The PDK used here is ASAP7 with modified .lib files: the timing, capacitance and power values were changed, while the .lef, .gds and wire RC files are unchanged. All results below are for the modified .lib, and differ from what the original PDK gives.

===== src/rtl/mult_issue_ctrl.sv =====
`default_nettype none
// ============================================================================
// Module      : mult_issue_ctrl
// Description : Issue sequencer in front of a WxW unsigned shift-add
//               multiplier. Operand pairs arrive over valid/ready and are
//               queued in a small FIFO. Each pair is handed to the
//               multiplier with a one-cycle start pulse. The product is
//               captured into a registered valid/ready result slot.
// Revision    : 1.0 - initial release
// ----------------------------------------------------------------------------
// Ports:
//   clk, rst_n          clock, asynchronous active-low reset
//   in_valid/in_ready   upstream operand handshake (in_ready = FIFO not full)
//   in_mplier/in_mcand  incoming operand pair
//   mult_st             one-cycle start pulse to the multiplier
//   mult_mplier/mcand   registered operands, held from pop to next pop
//   mult_prod/done      product and completion from the multiplier
//   res_valid/ready     downstream result handshake
//   res_prod            captured 2W-bit product
//   busy                sequencer not idle
//   err                 sticky timeout flag
//   ops_count           completed products, wraps at 16 bits
// ============================================================================
module mult_issue_ctrl #(
  parameter int W       = 10,
  parameter int DEPTH   = 4,
  parameter int TIMEOUT = 64
) (
  input  logic           clk,
  input  logic           rst_n,
  input  logic           in_valid,
  output logic           in_ready,
  input  logic [W-1:0]   in_mplier,
  input  logic [W-1:0]   in_mcand,
  output logic           mult_st,
  output logic [W-1:0]   mult_mplier,
  output logic [W-1:0]   mult_mcand,
  input  logic [2*W-1:0] mult_prod,
  input  logic           mult_done,
  output logic           res_valid,
  input  logic           res_ready,
  output logic [2*W-1:0] res_prod,
  output logic           busy,
  output logic           err,
  output logic [15:0]    ops_count
);

  localparam int AW = $clog2(DEPTH);
  localparam int CW = AW + 1;
  localparam int TW = $clog2(TIMEOUT + 1);

  typedef enum logic [1:0] {
    S_IDLE  = 2'd0,
    S_ISSUE = 2'd1,
    S_WAIT  = 2'd2
  } state_e;

  state_e          state_q, state_d;
  logic [W-1:0]    mem_mplier_q [DEPTH];
  logic [W-1:0]    mem_mcand_q  [DEPTH];
  logic [AW-1:0]   wr_ptr_q, wr_ptr_d;
  logic [AW-1:0]   rd_ptr_q, rd_ptr_d;
  logic [CW-1:0]   count_q, count_d;
  logic [W-1:0]    mplier_q, mplier_d;
  logic [W-1:0]    mcand_q, mcand_d;
  logic            res_valid_q, res_valid_d;
  logic [2*W-1:0]  res_prod_q, res_prod_d;
  logic            err_q, err_d;
  logic [15:0]     ops_q, ops_d;
  logic [TW-1:0]   tmo_q, tmo_d;

  logic full, empty, push, pop;

  // Full is judged on the registered count only: a same-cycle pop does not
  // open a slot for a push-through.
  assign full  = (count_q == CW'(DEPTH));
  assign empty = (count_q == '0);
  assign push  = in_valid && !full;

  always_comb begin
    state_d     = state_q;
    mplier_d    = mplier_q;
    mcand_d     = mcand_q;
    res_valid_d = res_valid_q;
    res_prod_d  = res_prod_q;
    err_d       = err_q;
    ops_d       = ops_q;
    tmo_d       = tmo_q;
    pop         = 1'b0;

    if (res_valid_q && res_ready) res_valid_d = 1'b0;

    case (state_q)
      S_IDLE: begin
        // Only issue when the result slot is free or being drained now,
        // so a later capture can never overwrite an unconsumed product.
        if (!empty && (!res_valid_q || res_ready)) begin
          pop      = 1'b1;
          mplier_d = mem_mplier_q[rd_ptr_q];
          mcand_d  = mem_mcand_q[rd_ptr_q];
          state_d  = S_ISSUE;
        end
      end
      S_ISSUE: begin
        // mult_done is deliberately ignored here.
        tmo_d   = '0;
        state_d = S_WAIT;
      end
      S_WAIT: begin
        if (mult_done) begin
          res_prod_d  = mult_prod;
          res_valid_d = 1'b1;
          ops_d       = ops_q + 16'd1;
          state_d     = S_IDLE;
        end else if (tmo_q == TW'(TIMEOUT - 1)) begin
          err_d   = 1'b1;
          state_d = S_IDLE;
        end else begin
          tmo_d = tmo_q + TW'(1);
        end
      end
      default: state_d = S_IDLE;
    endcase

    wr_ptr_d = push ? wr_ptr_q + AW'(1) : wr_ptr_q;
    rd_ptr_d = pop  ? rd_ptr_q + AW'(1) : rd_ptr_q;
    case ({push, pop})
      2'b10:   count_d = count_q + CW'(1);
      2'b01:   count_d = count_q - CW'(1);
      default: count_d = count_q;
    endcase
  end

  always_ff @(posedge clk or negedge rst_n) begin
    if (!rst_n) begin
      state_q     <= S_IDLE;
      wr_ptr_q    <= '0;
      rd_ptr_q    <= '0;
      count_q     <= '0;
      mplier_q    <= '0;
      mcand_q     <= '0;
      res_valid_q <= 1'b0;
      res_prod_q  <= '0;
      err_q       <= 1'b0;
      ops_q       <= '0;
      tmo_q       <= '0;
    end else begin
      state_q     <= state_d;
      wr_ptr_q    <= wr_ptr_d;
      rd_ptr_q    <= rd_ptr_d;
      count_q     <= count_d;
      mplier_q    <= mplier_d;
      mcand_q     <= mcand_d;
      res_valid_q <= res_valid_d;
      res_prod_q  <= res_prod_d;
      err_q       <= err_d;
      ops_q       <= ops_d;
      tmo_q       <= tmo_d;
    end
  end

  // Storage needs no reset: entries are only read below the write pointer.
  always_ff @(posedge clk) begin
    if (push) begin
      mem_mplier_q[wr_ptr_q] <= in_mplier;
      mem_mcand_q[wr_ptr_q]  <= in_mcand;
    end
  end

  assign in_ready    = !full;
  assign mult_st     = (state_q == S_ISSUE);
  assign mult_mplier = mplier_q;
  assign mult_mcand  = mcand_q;
  assign res_valid   = res_valid_q;
  assign res_prod    = res_prod_q;
  assign busy        = (state_q != S_IDLE);
  assign err         = err_q;
  assign ops_count   = ops_q;

endmodule
`default_nettype wire

===== config.mk =====
export PLATFORM = asap7
export DESIGN_NAME = mult_issue_ctrl
export DESIGN_NICKNAME = d
export VERILOG_FILES = /design/src/rtl/mult_issue_ctrl.sv
export SDC_FILE = /design/constraint.sdc
export NUM_CORES = 1
export LEC_CHECK = 0
export BUFFER_PORTS_ARGS = -buffer_cell BUFx2_ASAP7_75t_R
export CORE_AREA = 2 2 16.9 17.1
export CORNER = WC
export CTS_BUF_LIST = BUFx4_ASAP7_75t_R BUFx8_ASAP7_75t_R
export CTS_CLUSTER_DIAMETER = 8
export DETAILED_ROUTE_END_ITERATION = 12
export DIE_AREA = 0 0 18.9 19.1
export GPL_ROUTABILITY_DRIVEN = 0
export GPL_TIMING_DRIVEN = 0
export HOLD_SLACK_MARGIN = 8.0
export PLACE_DENSITY = 0.67
export SLEW_MARGIN = 20
export SYNTH_ARGS = -nofsm -noshare
export SYNTH_HDL_FRONTEND = slang
export SYNTH_SLANG_ARGS = --single-unit
export TNS_END_PERCENT = 10
export WC_NLDM_LIB_FILES = /design/modified/asap7sc7p5t_AO_RVT_SS_nldm_211120.lib /design/modified/asap7sc7p5t_INVBUF_RVT_SS_nldm_220122.lib /design/modified/asap7sc7p5t_OA_RVT_SS_nldm_211120.lib /design/modified/asap7sc7p5t_SIMPLE_RVT_SS_nldm_211120.lib /design/modified/asap7sc7p5t_SEQ_RVT_SS_nldm_220123.lib

===== constraint.sdc =====
# times in ps, capacitances in fF
create_clock -name clk -period 835 [get_ports clk]
set_input_delay 83.5 -clock clk [delete_from_list [all_inputs] [get_ports clk]]
set_output_delay 83.5 -clock clk [all_outputs]
set_load 2 [all_outputs]

===== asap7_excerpts/config.mk =====
# Some lines of asap7/config.mk
# The design's config.mk overrides what is set with ?=.
export DONT_USE_CELLS          = *x1p*_ASAP7* *xp*_ASAP7*
export DONT_USE_CELLS          += SDF* ICG*
export MIN_ROUTING_LAYER       ?= M2
export MIN_CLK_ROUTING_LAYER   ?= M4
export MAX_ROUTING_LAYER       ?= M7

===== asap7_excerpts/tech.lef =====
# Some lines of asap7/lef/asap7_tech_1x_201209.lef
LAYER M1
  TYPE ROUTING ;
  DIRECTION VERTICAL ;
  PITCH 0.036 ;
  WIDTH 0.018 ;
END M1
LAYER M2
  TYPE ROUTING ;
  DIRECTION HORIZONTAL ;
  WIDTH 0.018 ;
  PITCH 0.045 0.036 ;
END M2
LAYER M3
  TYPE ROUTING ;
  DIRECTION VERTICAL ;
  PITCH 0.036 ;
  WIDTH 0.018 ;
END M3
LAYER M4
  TYPE ROUTING ;
  DIRECTION HORIZONTAL ;
  PITCH 0.048 ;
  WIDTH 0.024 ;
END M4
LAYER M5
  TYPE ROUTING ;
  DIRECTION VERTICAL ;
  PITCH 0.048 ;
  WIDTH 0.024 ;
END M5
LAYER M6
  TYPE ROUTING ;
  DIRECTION HORIZONTAL ;
  PITCH 0.064 ;
  WIDTH 0.032 ;
END M6
LAYER M7
  TYPE ROUTING ;
  DIRECTION VERTICAL ;
  PITCH 0.064 ;
  WIDTH 0.032 ;
  TYPE ROUTING ;
  DIRECTION VERTICAL ;
END M7
# Some lines of asap7/lef/asap7sc7p5t_28_R_1x_220121a.lef
SITE asap7sc7p5t
  CLASS CORE ;
  SIZE 0.054 BY 0.270 ;
END asap7sc7p5t

===== asap7_excerpts/setRC.tcl =====
# Some lines of asap7/setRC.tcl
# kohm/um and fF/um, for estimates until the routed wires are extracted.
set_layer_rc -layer M2 -resistance 4.62311E-02 -capacitance 1.84542E-01
set_layer_rc -layer M3 -resistance 3.63251E-02 -capacitance 1.53955E-01
set_layer_rc -layer M4 -resistance 2.03083E-02 -capacitance 1.89434E-01
set_layer_rc -layer M5 -resistance 1.93005E-02 -capacitance 1.71593E-01
set_layer_rc -layer M6 -resistance 1.18619E-02 -capacitance 1.76146E-01
set_layer_rc -layer M7 -resistance 1.25311E-02 -capacitance 1.47030E-01
set_wire_rc -signal -resistance 3.23151E-02 -capacitance 1.73323E-01
set_wire_rc -clock -resistance 5.13971E-02 -capacitance 1.44549E-01

===== asap7_excerpts/modified/cells.lib =====
/* Modified .lib (not the original ASAP7 values) */
/* An excerpt, not the whole library; the values are the modified ones that the flow read. Cells:
   for some kinds of gate, the type with the most instances after synthesis. Some cells of the worst
   setup path after synthesis are included. Some of that path's arcs have their delay table, with
   only the index points near the path's slews and loads. Of an arc's conditions, only those that
   set its delay on the path are kept. Further tables are examples, with their first few index
   points only. Units and nominal conditions, the same in each file, are given once. Everything else
   is left out. */
/* /design/modified/asap7sc7p5t_AO_RVT_SS_nldm_211120.lib (modified) */
library (asap7sc7p5t_AO_RVT_SS_nldm_211120) {
  delay_model : table_lookup;
  capacitive_load_unit (1,ff);
  leakage_power_unit : "1pW";
  time_unit : "1ps";
  voltage_unit : "1V";
  nom_voltage : 0.63;
  lu_table_template (delay_template_7x7_x1) {
    variable_1 : input_net_transition;
    variable_2 : total_output_net_capacitance;
  }
  power_lut_template (power_template_7x7_x1) {
    variable_1 : input_transition_time;
    variable_2 : total_output_net_capacitance;
  }
  cell (AO21x1_ASAP7_75t_R) {
    area : 0.08748;
    leakage_power () {
      value : 1324.32;
    }
    pin (Y) {
      direction : output;
      function : "(A1 * A2) + (B)";
      max_capacitance : 46.08;
      timing () {
        related_pin : "A1";
        timing_sense : positive_unate;
        timing_type : combinational;
        cell_rise (delay_template_7x7_x1) {
          index_1 ("5, 10, 20");
          index_2 ("0.72, 1.44");
          values ( \
            "17.9072, 21.7177", \
            "18.8236, 22.6364", \
            "20.5959, 24.3838" \
          );
        }
      }
      internal_power () {
        related_pin : "B";
        when : "(!A1 * !A2)";
        rise_power (power_template_7x7_x1) {
          index_1 ("5, 10");
          index_2 ("0.72, 1.44, 2.88");
          values ( \
            "0.132108, 0.136442, 0.139754", \
            "0.128281, 0.132783, 0.136408" \
          );
        }
      }
    }
    pin (A1) {
      direction : input;
      capacitance : 0.596827;
      rise_capacitance : 0.596827;
      fall_capacitance : 0.58819;
    }
    pin (A2) {
      direction : input;
      capacitance : 0.612772;
      rise_capacitance : 0.612496;
      fall_capacitance : 0.612772;
    }
    pin (B) {
      direction : input;
      capacitance : 0.613804;
      rise_capacitance : 0.609396;
      fall_capacitance : 0.613804;
    }
  }
}
/* /design/modified/asap7sc7p5t_INVBUF_RVT_SS_nldm_220122.lib (modified) */
library (asap7sc7p5t_INVBUF_RVT_SS_nldm_211120) {
  lu_table_template (delay_template_7x7_x1) {
    variable_1 : input_net_transition;
    variable_2 : total_output_net_capacitance;
  }
  cell (BUFx2_ASAP7_75t_R) {
    area : 0.0729;
    leakage_power () {
      value : 2527.11;
    }
    pin (Y) {
      direction : output;
      function : "A";
      max_capacitance : 92.16;
      timing () {
        related_pin : "A";
        timing_sense : positive_unate;
        timing_type : combinational;
        cell_rise (delay_template_7x7_x1) {
          index_1 ("5, 10, 20");
          index_2 ("1.44, 2.88");
          values ( \
            "13.1798, 16.0406", \
            "14.2043, 17.0778", \
            "16.1444, 18.992" \
          );
        }
      }
    }
    pin (A) {
      direction : input;
      capacitance : 0.460915;
      rise_capacitance : 0.460915;
      fall_capacitance : 0.460801;
    }
  }
  cell (INVx1_ASAP7_75t_R) {
    area : 0.04374;
    leakage_power () {
      value : 855.661;
    }
    pin (Y) {
      direction : output;
      function : "!A";
      max_capacitance : 46.08;
      timing () {
        related_pin : "A";
        timing_sense : negative_unate;
        timing_type : combinational;
        cell_rise (delay_template_7x7_x1) {
          index_1 ("5, 10, 20");
          index_2 ("0.72, 1.44, 2.88");
          values ( \
            "7.05458, 10.3825, 16.9539", \
            "8.3109, 11.6618, 18.2407", \
            "10.7991, 14.2204, 20.8141" \
          );
        }
      }
    }
    pin (A) {
      direction : input;
      capacitance : 0.596129;
      rise_capacitance : 0.596129;
      fall_capacitance : 0.595455;
    }
  }
}
/* /design/modified/asap7sc7p5t_OA_RVT_SS_nldm_211120.lib (modified) */
library (asap7sc7p5t_OA_RVT_SS_nldm_211120) {
  lu_table_template (delay_template_7x7_x1) {
    variable_1 : input_net_transition;
    variable_2 : total_output_net_capacitance;
  }
  cell (OA211x2_ASAP7_75t_R) {
    area : 0.11664;
    leakage_power () {
      value : 1638.65;
    }
    pin (Y) {
      direction : output;
      function : "(A1 * B * C) + (A2 * B * C)";
      max_capacitance : 92.16;
      timing () {
        related_pin : "A1";
        timing_sense : positive_unate;
        timing_type : combinational;
        cell_rise (delay_template_7x7_x1) {
          index_1 ("5, 10");
          index_2 ("1.44, 2.88, 5.76");
          values ( \
            "25.3487, 29.7201, 37.0375", \
            "26.2783, 30.639, 37.9653" \
          );
        }
      }
    }
    pin (A1) {
      direction : input;
      capacitance : 0.416317;
      rise_capacitance : 0.41405;
      fall_capacitance : 0.416317;
    }
    pin (A2) {
      direction : input;
      capacitance : 0.442891;
      rise_capacitance : 0.442891;
      fall_capacitance : 0.442477;
    }
    pin (B) {
      direction : input;
      capacitance : 0.335747;
      rise_capacitance : 0.335747;
      fall_capacitance : 0.33114;
    }
    pin (C) {
      direction : input;
      capacitance : 0.345144;
      rise_capacitance : 0.345144;
      fall_capacitance : 0.338807;
    }
  }
}
/* /design/modified/asap7sc7p5t_SIMPLE_RVT_SS_nldm_211120.lib (modified) */
library (asap7sc7p5t_SIMPLE_RVT_SS_nldm_211120) {
  lu_table_template (delay_template_7x7_x1) {
    variable_1 : input_net_transition;
    variable_2 : total_output_net_capacitance;
  }
  power_lut_template (power_template_7x7_x1) {
    variable_1 : input_transition_time;
    variable_2 : total_output_net_capacitance;
  }
  cell (AND2x2_ASAP7_75t_R) {
    area : 0.08748;
    leakage_power () {
      value : 3048.92;
    }
    pin (Y) {
      direction : output;
      function : "(A * B)";
      max_capacitance : 92.16;
      timing () {
        related_pin : "A";
        timing_sense : positive_unate;
        timing_type : combinational;
        cell_rise (delay_template_7x7_x1) {
          index_1 ("5, 10, 20");
          index_2 ("1.44, 2.88, 5.76");
          values ( \
            "27.1983, 32.6519, 42.2573", \
            "28.5689, 34.0198, 43.6319", \
            "31.0868, 36.5207, 46.1298" \
          );
        }
      }
    }
    pin (A) {
      direction : input;
      capacitance : 0.456446;
      rise_capacitance : 0.456446;
      fall_capacitance : 0.445897;
    }
    pin (B) {
      direction : input;
      capacitance : 0.500196;
      rise_capacitance : 0.499686;
      fall_capacitance : 0.500196;
    }
  }
  cell (NAND2x1_ASAP7_75t_R) {
    area : 0.08748;
    leakage_power () {
      value : 856.716;
    }
    pin (Y) {
      direction : output;
      function : "(!A) + (!B)";
      max_capacitance : 46.08;
      timing () {
        related_pin : "A";
        timing_sense : negative_unate;
        timing_type : combinational;
        cell_rise (delay_template_7x7_x1) {
          index_1 ("5, 10, 20");
          index_2 ("0.72, 1.44");
          values ( \
            "10.7183, 14.1169", \
            "11.8956, 15.3234", \
            "14.4288, 17.8358" \
          );
        }
      }
    }
    pin (A) {
      direction : input;
      capacitance : 0.832409;
      rise_capacitance : 0.832409;
      fall_capacitance : 0.803178;
    }
    pin (B) {
      direction : input;
      capacitance : 0.832;
      rise_capacitance : 0.831917;
      fall_capacitance : 0.832;
    }
  }
  cell (NOR2x1_ASAP7_75t_R) {
    area : 0.08748;
    leakage_power () {
      value : 1501.31;
    }
    pin (Y) {
      direction : output;
      function : "(!A * !B)";
      max_capacitance : 46.08;
      timing () {
        related_pin : "A";
        timing_sense : negative_unate;
        timing_type : combinational;
        cell_rise (delay_template_7x7_x1) {
          index_1 ("5, 10");
          index_2 ("0.72, 1.44, 2.88");
          values ( \
            "7.80903, 10.4131, 15.5644", \
            "8.72301, 11.3464, 16.5188" \
          );
        }
      }
      internal_power () {
        related_pin : "B";
        rise_power (power_template_7x7_x1) {
          index_1 ("5, 10, 20");
          index_2 ("0.72, 1.44, 2.88");
          values ( \
            "0.297245, 0.301571, 0.303946", \
            "0.289275, 0.294464, 0.298805", \
            "0.282846, 0.287067, 0.293548" \
          );
        }
      }
    }
    pin (A) {
      direction : input;
      capacitance : 0.940205;
      rise_capacitance : 0.913092;
      fall_capacitance : 0.940205;
    }
    pin (B) {
      direction : input;
      capacitance : 0.955654;
      rise_capacitance : 0.955654;
      fall_capacitance : 0.953931;
    }
  }
  cell (OR3x1_ASAP7_75t_R) {
    area : 0.08748;
    pin (Y) {
      direction : output;
      function : "(A) + (B) + (C)";
      max_capacitance : 46.08;
      timing () {
        related_pin : "C";
        timing_sense : positive_unate;
        timing_type : combinational;
        cell_fall (delay_template_7x7_x1) {
          index_1 ("5, 10, 20, 40");
          index_2 ("2.88, 5.76");
          values ( \
            "39.8059, 50.4929", \
            "40.6142, 51.3014", \
            "41.979, 52.6608", \
            "44.4867, 55.1948" \
          );
        }
      }
    }
    pin (A) {
      direction : input;
      capacitance : 0.499753;
      rise_capacitance : 0.499753;
      fall_capacitance : 0.499079;
    }
    pin (B) {
      direction : input;
      capacitance : 0.464922;
      rise_capacitance : 0.458921;
      fall_capacitance : 0.464922;
    }
    pin (C) {
      direction : input;
      capacitance : 0.465396;
      rise_capacitance : 0.457266;
      fall_capacitance : 0.465396;
    }
  }
  cell (OR4x1_ASAP7_75t_R) {
    area : 0.10206;
    leakage_power () {
      value : 826.36;
    }
    pin (Y) {
      direction : output;
      function : "(A) + (B) + (C) + (D)";
      max_capacitance : 46.08;
      timing () {
        related_pin : "B";
        timing_sense : positive_unate;
        timing_type : combinational;
        cell_fall (delay_template_7x7_x1) {
          index_1 ("20, 40, 80, 160");
          index_2 ("0.72, 1.44");
          values ( \
            "38.8098, 43.1735", \
            "41.5699, 45.9253", \
            "46.958, 51.4162", \
            "54.8773, 59.4418" \
          );
        }
      }
      timing () {
        related_pin : "D";
        timing_sense : positive_unate;
        timing_type : combinational;
        cell_fall (delay_template_7x7_x1) {
          index_1 ("5, 10, 20, 40, 80");
          index_2 ("0.72, 1.44, 2.88");
          values ( \
            "39.2486, 43.593, 50.5851", \
            "39.958, 44.3117, 51.2794", \
            "41.1964, 45.5558, 52.5214", \
            "43.3953, 47.7598, 54.72", \
            "47.178, 51.5981, 58.5836" \
          );
        }
      }
    }
    pin (A) {
      direction : input;
      capacitance : 0.504129;
      rise_capacitance : 0.504129;
      fall_capacitance : 0.501565;
    }
    pin (B) {
      direction : input;
      capacitance : 0.463991;
      rise_capacitance : 0.458168;
      fall_capacitance : 0.463991;
    }
    pin (C) {
      direction : input;
      capacitance : 0.460326;
      rise_capacitance : 0.453132;
      fall_capacitance : 0.460326;
    }
    pin (D) {
      direction : input;
      capacitance : 0.477701;
      rise_capacitance : 0.468915;
      fall_capacitance : 0.477701;
    }
  }
  cell (TIEHIx1_ASAP7_75t_R) {
    area : 0.04374;
    leakage_power () {
      value : 1.35422;
    }
    pin (H) {
      direction : output;
      function : "1";
    }
  }
  cell (XNOR2x1_ASAP7_75t_R) {
    area : 0.17496;
    pin (Y) {
      direction : output;
      function : "(A * B) + (!A * !B)";
      max_capacitance : 46.08;
      timing () {
        related_pin : "B";
        timing_sense : negative_unate;
        timing_type : combinational;
        when : "!A";
        cell_rise (delay_template_7x7_x1) {
          index_1 ("20, 40");
          index_2 ("0.72, 1.44");
          values ( \
            "15.4494, 19.3703", \
            "18.8253, 23.3448" \
          );
        }
      }
    }
    pin (A) {
      direction : input;
      capacitance : 1.47669;
      rise_capacitance : 1.46402;
      fall_capacitance : 1.47669;
    }
    pin (B) {
      direction : input;
      capacitance : 1.48604;
      rise_capacitance : 1.47993;
      fall_capacitance : 1.48604;
    }
  }
  cell (XNOR2x2_ASAP7_75t_R) {
    area : 0.16038;
    leakage_power () {
      value : 2328.77;
    }
    pin (Y) {
      direction : output;
      function : "(A * B) + (!A * !B)";
      max_capacitance : 92.16;
    }
    pin (A) {
      direction : input;
      capacitance : 0.956322;
      rise_capacitance : 0.95546;
      fall_capacitance : 0.956322;
    }
    pin (B) {
      direction : input;
      capacitance : 0.910318;
      rise_capacitance : 0.910318;
      fall_capacitance : 0.820067;
    }
  }
}
/* /design/modified/asap7sc7p5t_SEQ_RVT_SS_nldm_220123.lib (modified) */
library (asap7sc7p5t_SEQ_RVT_SS_nldm_220123) {
  lu_table_template (delay_template_7x7) {
    variable_1 : input_net_transition;
    variable_2 : total_output_net_capacitance;
  }
  power_lut_template (passive_power_template_7x1) {
    variable_1 : input_transition_time;
  }
  cell (DFFASRHQNx1_ASAP7_75t_R) {
    area : 0.37908;
    pin (QN) {
      direction : output;
      function : "IQN";
      max_capacitance : 46.08;
      timing () {
        related_pin : "CLK";
        timing_sense : non_unate;
        timing_type : rising_edge;
        cell_fall (delay_template_7x7) {
          index_1 ("5, 10");
          index_2 ("2.88, 5.76, 11.52");
          values ( \
            "85.1931, 102.044, 128.83", \
            "86.715, 103.555, 130.37" \
          );
        }
      }
    }
    pin (CLK) {
      direction : input;
      capacitance : 0.438322;
      rise_capacitance : 0.438322;
      fall_capacitance : 0.43773;
    }
    pin (D) {
      direction : input;
      capacitance : 0.533089;
      rise_capacitance : 0.533089;
      fall_capacitance : 0.52691;
    }
    pin (RESETN) {
      direction : input;
      capacitance : 0.711065;
      rise_capacitance : 0.711065;
      fall_capacitance : 0.708077;
    }
    pin (SETN) {
      direction : input;
      capacitance : 1.03667;
      rise_capacitance : 1.03667;
      fall_capacitance : 1.03616;
    }
    ff (IQN,IQNN) {
      clear : "!SETN";
      clocked_on : "CLK";
      next_state : "!D";
      preset : "!RESETN";
    }
  }
  cell (DFFHQNx1_ASAP7_75t_R) {
    area : 0.2916;
    leakage_power () {
      value : 2203.77;
    }
    pin (QN) {
      direction : output;
      function : "IQN";
      max_capacitance : 46.08;
    }
    pin (CLK) {
      direction : input;
      capacitance : 0.451104;
      rise_capacitance : 0.451033;
      fall_capacitance : 0.451104;
      internal_power () {
        when : "(!D * !QN)";
        fall_power (passive_power_template_7x1) {
          index_1 ("5, 10");
          values ( \
            "0.541562, 0.539039" \
          );
        }
      }
    }
    pin (D) {
      direction : input;
      capacitance : 0.529973;
      rise_capacitance : 0.529973;
      fall_capacitance : 0.523844;
    }
    ff (IQN,IQNN) {
      clocked_on : "CLK";
      next_state : "!D";
    }
  }
}

Results with the modified .lib:
# After elaboration in Yosys (flattened, before gate mapping)
# Memories as Yosys holds them, arrays and structs flattened. A register that Yosys moved wholly into a read port is not among the register bits.
# Index checks and enable logic that the tools add are counted.
[totals] elab_cells=62 ff_bits=54 ramBits=80 inputBits=45 n_memories=2 output_inout_bits=61
[op_classes] n_bitwise=1 n_reduce_logical=19 addsub=6 muxes=15 n_eq_ne=10
[mem_list] memory="mem_mcand_q" words=4 word_bits=10 rd=1 rd_clocked_by_memory_dff=1 write_ports=1 line_no="60" text="logic [W-1:0] mem_mcand_q [DEPTH];"
[mem_list] memory="mem_mplier_q" words=4 word_bits=10 rd=1 rd_clocked_by_memory_dff=1 write_ports=1 line_no="59" text="logic [W-1:0] mem_mplier_q [DEPTH];"
[op_table] operator="adder 16 x 1 -> 16 bit, second input constant" n=1
[op_table] operator="2-to-1 mux 7 bit" n=2
[op_table] operator="one-hot mux 7 bit (2 select lines)" n=1
[op_table] operator="adder 7 x 1 -> 7 bit, second input constant" n=1
[op_table] operator="equality test 7 x 6 -> 1 bit, second input constant" n=1
[op_table] operator="2-to-1 mux 1 bit" n=7
[op_table] operator="2-to-1 mux 2 bit" n=3
[op_table] operator="inequality test 2 bit, second input constant" n=3
[op_table] operator="one-hot mux 2 bit (3 select lines)" n=1
[op_table] operator="one-hot mux 3 bit (2 select lines)" n=1
[op_table] operator="AND reduction 2 bit" n=3
[op_table] operator="AND reduction 3 bit" n=2
[op_table] operator="nonzero test 2 bit" n=3
[op_table] operator="zero test 1 bit" n=5
[op_table] operator="adder 2 x 1 -> 2 bit, second input constant" n=2
[op_table] operator="equality test 2 x 1 -> 1 bit, second input constant" n=2
[op_table] operator="equality test 2 bit, second input constant" n=2
[op_table] operator="adder 3 x 1 -> 3 bit, second input constant" n=1
[op_table] operator="equality test 3 bit, second input constant" n=1
[op_table] operator="logical AND 1 bit" n=3
[op_table] operator="zero test 3 bit" n=1
[op_table] operator="inequality test 3 bit, second input constant" n=1
[op_table] operator="subtractor 3 x 1 -> 3 bit, second input constant" n=1
[op_table] operator="zero test 2 bit" n=1
[op_table] operator="2 further kinds" n=2

# Logic depth before layout (Yosys ltp)
[logic_depth] ltp_word=7 depth_mapped=9 ltp_nobuf=7

# Least setup slack after synthesis
# Ideal clock, no wire load.
[synth_path] kind="reg-to-reg" startpoint="reg ops_q[6] (netlist: ops_count[6])" endpoint="reg ops_q[15] (netlist: ops_count[15])" required_ps=805.5 path_slack_ps=530.6 arrival_ps=274.9 setup_ps=29.5 path_stages_with_launch=6 synth_period_minus_slack_ps=304.4 n_path_buf=0 path_cell_list="DFFASRHQNx1 -> OR4x1 -> OR4x1 -> OR3x1 -> OR4x1 -> XNOR2x1"
[synth_between] elab_chain_cells=1
[synth_lines] element="start, declared" line_no="69" text="logic [15:0] ops_q, ops_d;"
[synth_lines] element="start signal, assigned" line_no="157" text="ops_q <= ops_d;"
[synth_lines] element="adder 16 x 1 -> 16 bit" line_no="113" text="ops_d = ops_q + 16'd1;"
# Every way passes these cells.
# A chain may end at the register's enable or synchronous reset.

# Final worst setup path
[layout_path] startpoint="reg ops_q[0] (netlist: ops_count[0])" endpoint="reg ops_q[15] (netlist: ops_count[15])"
# Same word-level chain as after synthesis.

# Use of the excerpt's cells after synthesis
[synth_cells_by_type] cell="AO21x1" n=133 area_um2=11.635
[synth_cells_by_type] cell="INVx1" n=113 area_um2=4.943
[synth_cells_by_type] cell="NOR2x1" n=85 area_um2=7.436
[synth_cells_by_type] cell="DFFHQNx1" n=80 area_um2=23.328
[synth_cells_by_type] cell="DFFASRHQNx1" n=74 area_um2=28.052
[synth_cells_by_type] cell="AND2x2" n=50 area_um2=4.374
[synth_cells_by_type] cell="BUFx2" n=42 area_um2=3.062
[synth_cells_by_type] cell="OA211x2" n=39 area_um2=4.549
[synth_cells_by_type] cell="NAND2x1" n=25 area_um2=2.187
[synth_cells_by_type] cell="XNOR2x2" n=14 area_um2=2.245
[synth_cells_by_type] cell="OR4x1" n=10 area_um2=1.021
[synth_cells_by_type] cell="OR3x1" n=8 area_um2=0.700
[synth_cells_by_type] cell="XNOR2x1" n=5 area_um2=0.875
[synth_cells_by_type] cell="TIEHIx1" n=1 area_um2=0.044
[synth_cells_by_type] cell="types not in the excerpt (13)" n=54 area_um2=5.992
[synth_cells_by_type] cell="total" n=733 area_um2=100.442

# Cell delays on the worst setup path before layout
# Ideal clock, no wire load.
[synth_launch] kind="reg-to-reg" launch_clk_at_ps=0.0
[synth_path_arcs] cell="DFFASRHQNx1" pins="CLK -> QN" edge_in_out="rise -> fall" in_slew_ps=0.0 output_load_fF=3.46 arc_delay_ps=87.1 out_arrival_ps=87.1
[synth_path_arcs] cell="OR4x1" pins="B -> Y" edge_in_out="fall -> fall" in_slew_ps=53.7 output_load_fF=0.96 arc_delay_ps=44.9 out_arrival_ps=131.9
[synth_path_arcs] cell="OR4x1" pins="D -> Y" edge_in_out="fall -> fall" in_slew_ps=17.5 output_load_fF=0.47 arc_delay_ps=39.3 out_arrival_ps=171.3
[synth_path_arcs] cell="OR3x1" pins="C -> Y" edge_in_out="fall -> fall" in_slew_ps=13.7 output_load_fF=3.16 arc_delay_ps=42.2 out_arrival_ps=213.4
[synth_path_arcs] cell="OR4x1" pins="D -> Y" edge_in_out="fall -> fall" in_slew_ps=29.4 output_load_fF=1.49 arc_delay_ps=46.8 out_arrival_ps=260.2
[synth_path_arcs] cell="XNOR2x1" pins="B -> Y" edge_in_out="fall -> rise" in_slew_ps=21.2 output_load_fF=0.53 arc_delay_ps=14.6 out_arrival_ps=274.9
[synth_capture] arrival_ps=274.9 required_ps=805.5 path_slack_ps=530.6

Results with the modified .lib:
==> results.cfg <==
[critical_path]
rr_startpoint = ops_count[0]
path_cells = OR4x1, OR4x1, OR3x1, OR4x1, XNOR2x1
endpoint = ops_count[15]
startpoint = ops_count[0]
cp.arrival_ps = 350
r2r_cells = 5
r2r-end = ops_count[15]
slowest_stage = DFFASRHQNx1
rrSetupSlack_ps = 512
required_ps = 862
crit_top_cell = OR4x1
critPathMaxFanout = 5
max_stage_delay_ps = 89
end_kind = register
start_kind = register
critPathKind = register to register

[pwr]
power_frac_seq_pct = 37.9
swShare_pct = 27.9
leakage_nw = 1140
power_w = 0.00112
p_comb_share_pct = 46.5
p_switching_w = 0.000313
vdd_drop_max_uv = 2760
p_int_w = 0.000807
power.share.clock_pct = 15.6
power.density_mw_per_mm2 = 9400

[global_route]
grt_first_pass_wirelength_mm = 3.20
track_usage_pct = 6.92
grt_max_degree = 31
globalRouteOverflowTotal = 0
grt_pass1_vias = 6069

[sta]
hold_ws_ps = 35.8
min_period_ps = 323
slew_headroom_pct = 67.9
setup_viol = 0
worst_pin_slew_ps = 103
fin_tns_setup_ps = 0
hold_viol_final = 0
setup_ws_ps = 512
fmax_mhz = 3100
rsz0062_at_grt = no
finClkSkew_ps = 4.25
final_max_slew_viol_count = 0
finalCritPeriodShare_pct = 38.6

[clock_tree]
cts_setup_buffers = 0
cts_tree = built
post_cts_resized = 0
cts_made_buffers = 17
clk_pin_slew_ps = 14
htree_levels = 4
clock_latency_ps = 56
cts_buffer_depth = 2
holdBufCountCts = 0
clock-root-buffer = BUFx4
clock-sinks = 154

[logic_synthesis]
seq_area_frac_synth_pct = 51.2
syn_area_per_cell_um2 = 0.137
ys.warnings.count = 1
synth-main-ff-cell = DFFHQNx1
synth_seq_cells = 154
async_reset_ff_share_pct = 48.1
synth_area_um2 = 100
ys_types = 27
synthCells = 733

[placed_design]
pre_cts_slack_ps = 514
dp_hpwl_mm = 1.53
portBuffers = 105

[route]
ant_nets = 0
vias_per_cell = 6.34
wl_per_cell_um = 1.94
vias = 6684
drc = 0
routed_wl_mm = 2.05
dr.first_iter.drc_count = 116
first_pass_iters = 3

[die]
io_pins = 106
row_count = 55
die_area_um2 = 361
core_um2 = 220
fp.dieW_um = 18.9
die_h_um = 19.1
initial_core_util_pct = 45.7

[finish]
final_cell_mix = 147 x BUFx2, 133 x AO21x1, 115 x INVx1
n_antenna_cell = 0
area_growth_pct = 18.8
drive_gt1_share_pct = 31.5
final_nets = 977
final_common_cell = BUFx2

[run_status]
status = finished clean

[run]
max_cap_viol_count = 0

[worst_hold_path]
hold_path_class = input pin to async pin
==> through the flow <==
step                      cells  util [%]  instance area [um^2]
final                      1054      54.3                   119
after global routing       1054      54.3                   119
after CTS                  1054      54.3                   119
after detailed placement   1023      52.4                   115
after global placement     1021      52.1                   114
after floorplan             806         -                   104
==> power groups by stage <==
stage	clock (W)	sequential [W]	combinational (W)
after global routing	0.000182	0.000429	0.000546
final	0.000175	0.000424	0.000522
after global placement	0	0.000427	0.000520
after CTS	0.000177	0.000425	0.000525
after detailed placement	0	0.000428	0.000524
after floorplan	0	0.000422	0.000429
==> layer usage <==
metal  routed length (um)  share of wire [%]  track usage (%)  vias to the layer above
M4                    153                7.5             2.12                       65
M1                      -                  -                -                     2661
M6                      0                  0                0                        0
M7                      0                  0                0                        -
M2                    881                 43             16.7                     3644
M5                     82                4.0             2.29                        0
M3                    931                 45             12.8                      314
==> Yosys cell counts, types with 2 or more instances <==
| library cell | n | area, um^2 |
|---|---|---|
| XNOR2x1 | 5 | 0.875 |
| OA211x2 | 39 | 4.55 |
| DFFASRHQNx1 | 74 | 28.1 |
| OAI21x1 | 5 | 0.583 |
| BUFx2 | 42 | 3.06 |
| INVx1 | 113 | 4.94 |
| AND3x1 | 9 | 0.787 |
| AOI21x1 | 18 | 2.10 |
| AOI221x1 | 2 | 0.408 |
| AND2x2 | 50 | 4.37 |
| OR3x1 | 8 | 0.700 |
| NOR2x1 | 85 | 7.44 |
| DFFHQNx1 | 80 | 23.3 |
| OR2x2 | 5 | 0.437 |
| BUFx3 | 2 | 0.175 |
| OA21x2 | 5 | 0.510 |
| INVx2 | 2 | 0.117 |
| OR4x1 | 10 | 1.02 |
| XNOR2x2 | 14 | 2.25 |
| OR5x1 | 2 | 0.233 |
| NAND2x1 | 25 | 2.19 |
| AO21x1 | 133 | 11.6 |
==> sequential cells by signal (all words and copies together), names as in the netlist <==
name,count
rd_ptr_q,2
wr_ptr_q,2
tmo_q,7
mem_mplier_q,40
err,1
res_valid,1
mem_mcand_q,40
mult_mplier,10
count_q,3
ops_count,16
state_q,2
res_prod,20
mult_mcand,10
==> cell type report <==
class	count	area [um^2]
Tie cell	74	3.24
Buffer	44	3.24
Fill cell	1214	100
Inverter	115	5.06
Timing Repair Buffer	107	8.24
Clock buffer	22	3.56
Multi-Input combinational cell	419	40.7
Tap cell	110	3.21
Clock inverter	9	0.642
Sequential cell	154	51.4
==> logic make-up after synthesis <==
logic type	share of synthesized area (%)
AND/OR/NAND/NOR	17.1
flip-flops	51.2
XOR/XNOR	3.27
other	0.0435
buffers and inverters	8.26
AO/OA/AOI/OAI	20.2
==> worst min-delay path by stage <==
stage | from | end | slack (ps) | depth (start not counted)
floorplan | err | err | 59 | 1
global placement | err | err | 63 | 1
detailed placement | err | err | 62 | 1
CTS | rst_n | ops_count[5] | 36 | 1
global route | rst_n | ops_count[5] | 32 | 1
finish | rst_n | ops_count[5] | 36 | 1
==> worst max-delay path, delay by kind of cell, from the launching register on <==
kind | cells | cell delay [ps]
flops | 1 | 89
xor+xnor | 1 | 15
simple gates | 4 | 189
(Power assumes the default switching activity.)
